<file path="config.mk">
export PLATFORM = asap7
export DESIGN_NAME = mode_counter
export DESIGN_NICKNAME = d
export VERILOG_FILES = /design/src/rtl/counter_pkg.sv /design/src/rtl/counter_step.sv /design/src/rtl/mode_counter.sv
export SDC_FILE = /design/constraint.sdc
export NUM_CORES = 1
export LEC_CHECK = 0
export ABC_AREA = 1
export BUFFER_PORTS_ARGS = -buffer_cell BUFx3_ASAP7_75t_R
export CORE_UTILIZATION = 45
export CORNER = TC
export DETAILED_ROUTE_END_ITERATION = 10
export PLACE_DENSITY = 0.66
export SETUP_SLACK_MARGIN = 2.0
export SLEW_MARGIN = 25
export SYNTH_ARGS = -nofsm -noshare
export SYNTH_HDL_FRONTEND = slang
export SYNTH_SLANG_ARGS = --single-unit
</file>
<file path="constraint.sdc">
# times in ps, capacitances in fF
create_clock -name clk -period 735 [get_ports clk]
set_input_delay 147 -clock clk [delete_from_list [all_inputs] [get_ports clk]]
set_output_delay 147 -clock clk [all_outputs]
set_load 2 [all_outputs]
</file>
<file path="src/rtl/counter_pkg.sv">
// counter_pkg: mode and ONESHOT state encodings shared by the mode counter files.
package counter_pkg;
    localparam logic [1:0] M_WRAP     = 2'd0;
    localparam logic [1:0] M_SAT      = 2'd1;
    localparam logic [1:0] M_ONESHOT  = 2'd2;
    localparam logic [1:0] M_PINGPONG = 2'd3;
    localparam logic [1:0] S_IDLE = 2'd0;
    localparam logic [1:0] S_RUN  = 2'd1;
    localparam logic [1:0] S_DONE = 2'd2;
endpackage

</file>
<file path="src/rtl/counter_step.sv">
// counter_step: combinational next-value, bound-hit and wrap-pulse logic for one counter step.
module counter_step
    import counter_pkg::*;
#(
    parameter int WIDTH = 8
) (
    input  logic [1:0]       i_mode,
    input  logic             i_down,
    input  logic [WIDTH-1:0] i_count,
    input  logic [WIDTH-1:0] i_step,
    input  logic [WIDTH-1:0] i_lo,
    input  logic [WIDTH-1:0] i_hi,
    output logic [WIDTH-1:0] o_next,
    output logic             o_hit,
    output logic             o_bounce
);
    logic [WIDTH-1:0] w_step;
    logic [WIDTH-1:0] w_stepped;
    logic [WIDTH:0]   w_sum;
    logic [WIDTH:0]   w_lo_step;
    logic             w_oor;
    logic             w_cross;
    logic             w_reach;
    assign w_step    = (i_step == '0) ? WIDTH'(1) : i_step;
    // One extra bit so up overflow and down underflow never alias back into range.
    assign w_sum     = {1'b0, i_count} + {1'b0, w_step};
    assign w_lo_step = {1'b0, i_lo} + {1'b0, w_step};
    assign w_oor     = (i_count < i_lo) | (i_count > i_hi);
    assign w_cross   = w_oor | (i_down ? ({1'b0, i_count} < w_lo_step) : (w_sum > {1'b0, i_hi}));
    assign w_reach   = i_down ? ({1'b0, i_count} == w_lo_step) : (w_sum == {1'b0, i_hi});
    assign w_stepped = i_down ? i_count - w_step : w_sum[WIDTH-1:0];
    assign o_hit     = w_cross | w_reach;
    always_comb begin
        o_next   = (i_mode == M_WRAP) ? (w_cross ? (i_down ? i_hi : i_lo) : w_stepped)
                                      : (o_hit ? (i_down ? i_lo : i_hi) : w_stepped);
        o_bounce = (i_mode == M_WRAP) ? w_cross : (i_mode == M_SAT) ? 1'b0 : o_hit;
    end
endmodule

</file>
<file path="src/rtl/mode_counter.sv">
// mode_counter: bounded up/down counter with wrap, saturate, oneshot and ping-pong modes.
module mode_counter
    import counter_pkg::*;
#(
    parameter int               WIDTH       = 8,
    parameter logic [WIDTH-1:0] RESET_VALUE = '0
) (
    input  logic             clk,
    input  logic             reset,
    input  logic             enable,
    input  logic [1:0]       mode,
    input  logic             dir_down,
    input  logic [WIDTH-1:0] step,
    input  logic [WIDTH-1:0] lo,
    input  logic [WIDTH-1:0] hi,
    input  logic             load,
    input  logic [WIDTH-1:0] load_value,
    input  logic             start,
    output logic [WIDTH-1:0] count,
    output logic             tc,
    output logic             wrap,
    output logic             busy,
    output logic             done,
    output logic             cfg_err
);
    logic [WIDTH-1:0] r_count   = RESET_VALUE;
    logic [1:0]       r_state   = S_IDLE;
    logic             r_pp_down = 1'b0;
    logic             r_wrap    = 1'b0;
    logic [WIDTH-1:0] w_next;
    logic [1:0]       w_state_nx;
    logic             w_down;
    logic             w_hit;
    logic             w_bounce;
    logic             w_abort;
    logic             w_adv;
    counter_step #(.WIDTH(WIDTH)) u_step (
        .i_mode   (mode),
        .i_down   (w_down),
        .i_count  (r_count),
        .i_step   (step),
        .i_lo     (lo),
        .i_hi     (hi),
        .o_next   (w_next),
        .o_hit    (w_hit),
        .o_bounce (w_bounce)
    );
    assign w_down  = (mode == M_PINGPONG) ? r_pp_down : dir_down;
    assign w_abort = (mode != M_ONESHOT) & (r_state != S_IDLE);
    // A step is taken only when nothing of higher priority claims the cycle.
    assign w_adv   = enable & ~load & ~cfg_err & ~w_abort & ((mode != M_ONESHOT) | (r_state == S_RUN));
    assign cfg_err = lo > hi;
    assign tc      = w_adv & w_hit;
    assign count   = r_count;
    assign wrap    = r_wrap;
    assign busy    = r_state == S_RUN;
    assign done    = r_state == S_DONE;
    always_comb begin
        w_state_nx = (cfg_err | w_abort) ? S_IDLE :
                     (mode != M_ONESHOT) ? r_state :
                     (r_state == S_IDLE) ? (start ? S_RUN : S_IDLE) :
                     (r_state == S_RUN)  ? (w_adv & w_hit ? S_DONE : S_RUN) : S_IDLE;
    end
    always_ff @(posedge clk) begin
        if (reset) begin
            r_count   <= RESET_VALUE;
            r_state   <= S_IDLE;
            r_pp_down <= 1'b0;
            r_wrap    <= 1'b0;
        end else begin
            r_wrap  <= w_adv & w_bounce;
            r_count <= load ? load_value : (enable & cfg_err) ? lo : w_adv ? w_next : r_count;
            if (w_adv && mode == M_PINGPONG && w_hit)
                r_pp_down <= ~r_pp_down;
            if (!load)
                r_state <= w_state_nx;
        end
    end
endmodule

</file>
==> flow_metrics.py <==
metrics = {
    "timing": {
        "hold_viol_final": 0,
        "fin_tns_setup_ps": 0,
        "clock_skew_ps": 2.65,
        "worstMarginPinSlew_ps": 208,
        "setup_violations": 0,
        "rsz0062_at_grt": "no",
        "post-route-period-util_pct": 97.5,
        "fin_hold_ws_ps": 54.4,
        "max_freq_mhz": 1400,
        "timing.final.max_slew_violations": 0,
        "maxSlewHeadroom_pct": 35.1,
        "fin_crit_ps": 717,
    },
    "logic_synthesis": {
        "synthSimpleGateAreaFrac_pct": 33.0,
        "synth_adder_area_share_pct": 3.22,
        "seq_area_frac_synth_pct": 5.72,
        "async_reset_ff_share_pct": 0,
        "synth_area_um2": 61.2,
        "postSynthAreaPerCell_um2": 0.103,
        "syn-instance-count": 591,
        "yosysWarnings": 1,
        "synthDistinctLibCells": 37,
        "ys.flop_type": "DFFHQNx1",
        "synth-compound-area-share_pct": 39.1,
        "synth_xor_area_share_pct": 7.08,
        "syn_nets": 638,
        "synth_comb_area_leader": "compound AO/OA/AOI/OAI gates",
        "ys_ff_latch": 12,
    },
    "routing": {
        "drt-wirelength-per-cell_um": 1.96,
        "vias": 4918,
        "first_iter_violations": 98,
        "dr.pass1.iters": 3,
        "routed_wirelength_um": 1380,
        "drc_errors": 0,
        "ant_nets": 0,
        "via_per_inst": 6.98,
    },
    "clocking": {
        "htree_levels": 1,
        "cts_buffer_depth": 2,
        "clk_latency_ps": 50,
        "cts_root_buffer": "BUFx4",
        "clock-sinks": 12,
        "ctsHoldBuffers": 0,
        "cts_tree": "done",
        "numCtsBuffers": 3,
        "clk_pin_slew_worst_paths_ps": 19,
    },
    "worst_setup_path": {
        "critPathMaxStageDelay_ps": 64,
        "path_class": "in -> out",
        "ff2ff_path_depth": 16,
        "worst-path-stages": 17,
        "timing.rr.end": "count[3]$_SDFFE_PP0P_",
        "cp.arrival_ps": 570,
        "critical-path-top-delay-family": "simple AND/OR/NAND/NOR gates",
        "crit_top_cell": "AOI21x1",
        "end_kind": "primary output",
        "startpoint": "step[5]",
        "path_max_fanout": 7,
        "startpoint_type": "primary input",
        "cp_cell_sequence": "BUFx3 > NOR2x1 > AND2x2 > NAND2x1 > AOI21x1 > FAx1 > OR4x1 > AO21x1 > AOI21x1 > INVx1 > NAND3x1 > NOR2x1 > AOI21x1 > NOR2x2 > INVx8 > AOI21x1 > BUFx3",
        "rrSetupSlack_ps": 177,
        "crit_slowest_cell": "OR4x1",
        "crit_end": "tc",
        "crit_required_ps": 588,
        "crit_buf_inv": 4,
        "regToRegStartpoint": "count[1]$_SDFFE_PP0P_",
    },
    "place": {
        "dp_hpwl_um": 1190,
        "place.gp.congestion": 0.566,
        "port_buffers": 52,
    },
    "layout": {
        "insertedDiodeCount": 0,
        "final_layout_size_suffix_gt1_share_pct": 26.2,
        "nets": 669,
        "area_growth_syn_to_layout_pct": 8.25,
        "fill_cells": 761,
        "post-route-util_pct": 50.3,
    },
    "floorplan": {
        "die_x_um": 13.7,
        "ios": 53,
        "dieArea_um2": 187,
        "initial_core_util_pct": 46.5,
        "placementRows": 42,
        "coreArea_um2": 132,
        "dieHeight_um": 13.7,
    },
    "power": {
        "power_density_nw_per_um2": 2950,
        "power.leakage_uw": 0.0492,
        "ir_drop_v": 0.000828,
    },
    "job": {
        "maxCapViolations": 0,
    },
    "global_route": {
        "grt_max_degree": 36,
        "track_usage_pct": 9.41,
        "grt_overflow": 0,
        "grt_pass1_vias": 4650,
        "grt_first_pass_wirelength_um": 2250,
    },
    "min_path": {
        "hold_class": "reg -> reg",
    },
    "run_status": {
        "run_status": "finished clean",
    },
}
[flip-flops by register name, summed over array words and instances, names as in the netlist]
name       flops
count          8
r_state        2
r_pp_down      1
wrap           1
[cells in the mapped netlist, types with 2 or more instances]
library cell  number  area share, %
AOI21x1           85             16
INVx1             73            5.2
NOR2x1            72             10
NAND2x1           64            9.2
OAI21x1           51            9.7
AO21x1            40            5.7
OA21x2            23            3.8
XOR2x2            23            6.0
BUFx2             21            2.5
AND2x2            17            2.4
AND3x1            15            2.1
DFFHQNx1          12            5.7
NAND3x1           12            3.1
NOR3x1            11            2.9
FAx1               7            2.3
BUFx3              6           0.86
INVx2              6           0.57
AO22x1             5            1.1
AOI22x1            5            1.2
BUFx6f             5            1.2
BUFx4f             4           0.76
NAND2x2            4           0.95
NOR2x2             4           0.95
OR2x2              4           0.57
XNOR2x2            4            1.0
MAJx2              3           0.64
INVx3              2           0.24
OA211x2            2           0.38
OAI22x1            2           0.48
OR3x1              2           0.29
[logic make-up after synthesis]
kind of cell,Yosys count
buf+inv,120
simple gates,206
flops,12
xor+xnor,27
fa+ha+maj,11
compound gates,215
[stage by stage]
step           total power (µW)  setup slack (ps)  area [µm²]  std cells
2_1_floorplan               159              40.3        61.2        591
3_3_place_gp                176              17.3        65.6        699
3_5_place_dp                178              11.9        65.6        699
4_1_cts                     195              11.0        66.0        703
5_1_grt                     204              2.36        66.2        705
6_report                    196              18.4        66.2        705
[how the worst min path moves through the flow]
stage                                 startpoint                endpoint  slack [ps]  cells after the start
after floorplan           r_pp_down$_SDFFE_PP0P_  r_pp_down$_SDFFE_PP0P_          51                      1
after global placement    r_pp_down$_SDFFE_PP0P_  r_pp_down$_SDFFE_PP0P_          53                      1
after detailed placement  r_pp_down$_SDFFE_PP0P_  r_pp_down$_SDFFE_PP0P_          54                      1
after CTS                 r_pp_down$_SDFFE_PP0P_  r_pp_down$_SDFFE_PP0P_          54                      1
after global routing      r_pp_down$_SDFFE_PP0P_  r_pp_down$_SDFFE_PP0P_          57                      1
final                     r_pp_down$_SDFFE_PP0P_  r_pp_down$_SDFFE_PP0P_          54                      1
[worst register-to-register path, delay by kind of cell (launching register included)]
kind	cells	stage delay, ps
compound gates	9	195
buf+inv	3	119
simple gates	3	104
flops	1	74
fa+ha+maj	1	55
[cell usage in the layout, fill, tap and decap left out, types with 2 or more instances in the layout]
| cell | count |
|---|---|
| NAND2x2 | 4 |
| XOR2x2 | 23 |
| AOI22x1 | 5 |
| NAND2x1 | 64 |
| OAI21x1 | 51 |
| OAI22x1 | 2 |
| NOR2x1 | 72 |
| FAx1 | 7 |
| BUFx3 | 62 |
| AO22x1 | 5 |
| AND3x1 | 15 |
| OR2x2 | 4 |
| OA211x2 | 2 |
| MAJx2 | 3 |
| BUFx4 | 3 |
| AND2x2 | 17 |
| INVx2 | 6 |
| NOR3x1 | 11 |
| INVx3 | 2 |
| NAND3x1 | 12 |
| DFFHQNx1 | 12 |
| INVx1 | 73 |
| OR3x1 | 2 |
| NOR2x2 | 4 |
| AO21x1 | 40 |
| OA21x2 | 23 |
| XNOR2x2 | 4 |
| AOI21x1 | 85 |
[metal layers]
metal,wire length (µm),global-route usage (%)
M2,565,22.6
M3,685,19.8
M4,99,1.48
M5,30,1.27
M6,0,0
M7,0,0
[layout make-up]
class,instances,area (µm²),share of cell area (%)
multi-input combinational,459,50.4,76.1
tap,84,2.45,3.70
clock buffer,4,0.423,0.639
inverter,84,4.02,6.08
timing repair buffer,62,5.42,8.19
sequential,12,3.50,5.29
[where the power goes]
part | switching (µW) | total, µW | internal [µW]
logic | 91.4 | 153 | 61.2
registers | 3.71 | 25.5 | 21.8
clock network | 7.56 | 17.4 | 9.85
total | 103 | 196 | 92.8
[timing repair]
item | CTS | global route
endpoints found under the setup margin | 0 | 1
endpoints found under the hold margin | 0 | 0
gates resized for setup | 0 | 0
setup buffers | 0 | 2
(Power assumes the default switching activity.)
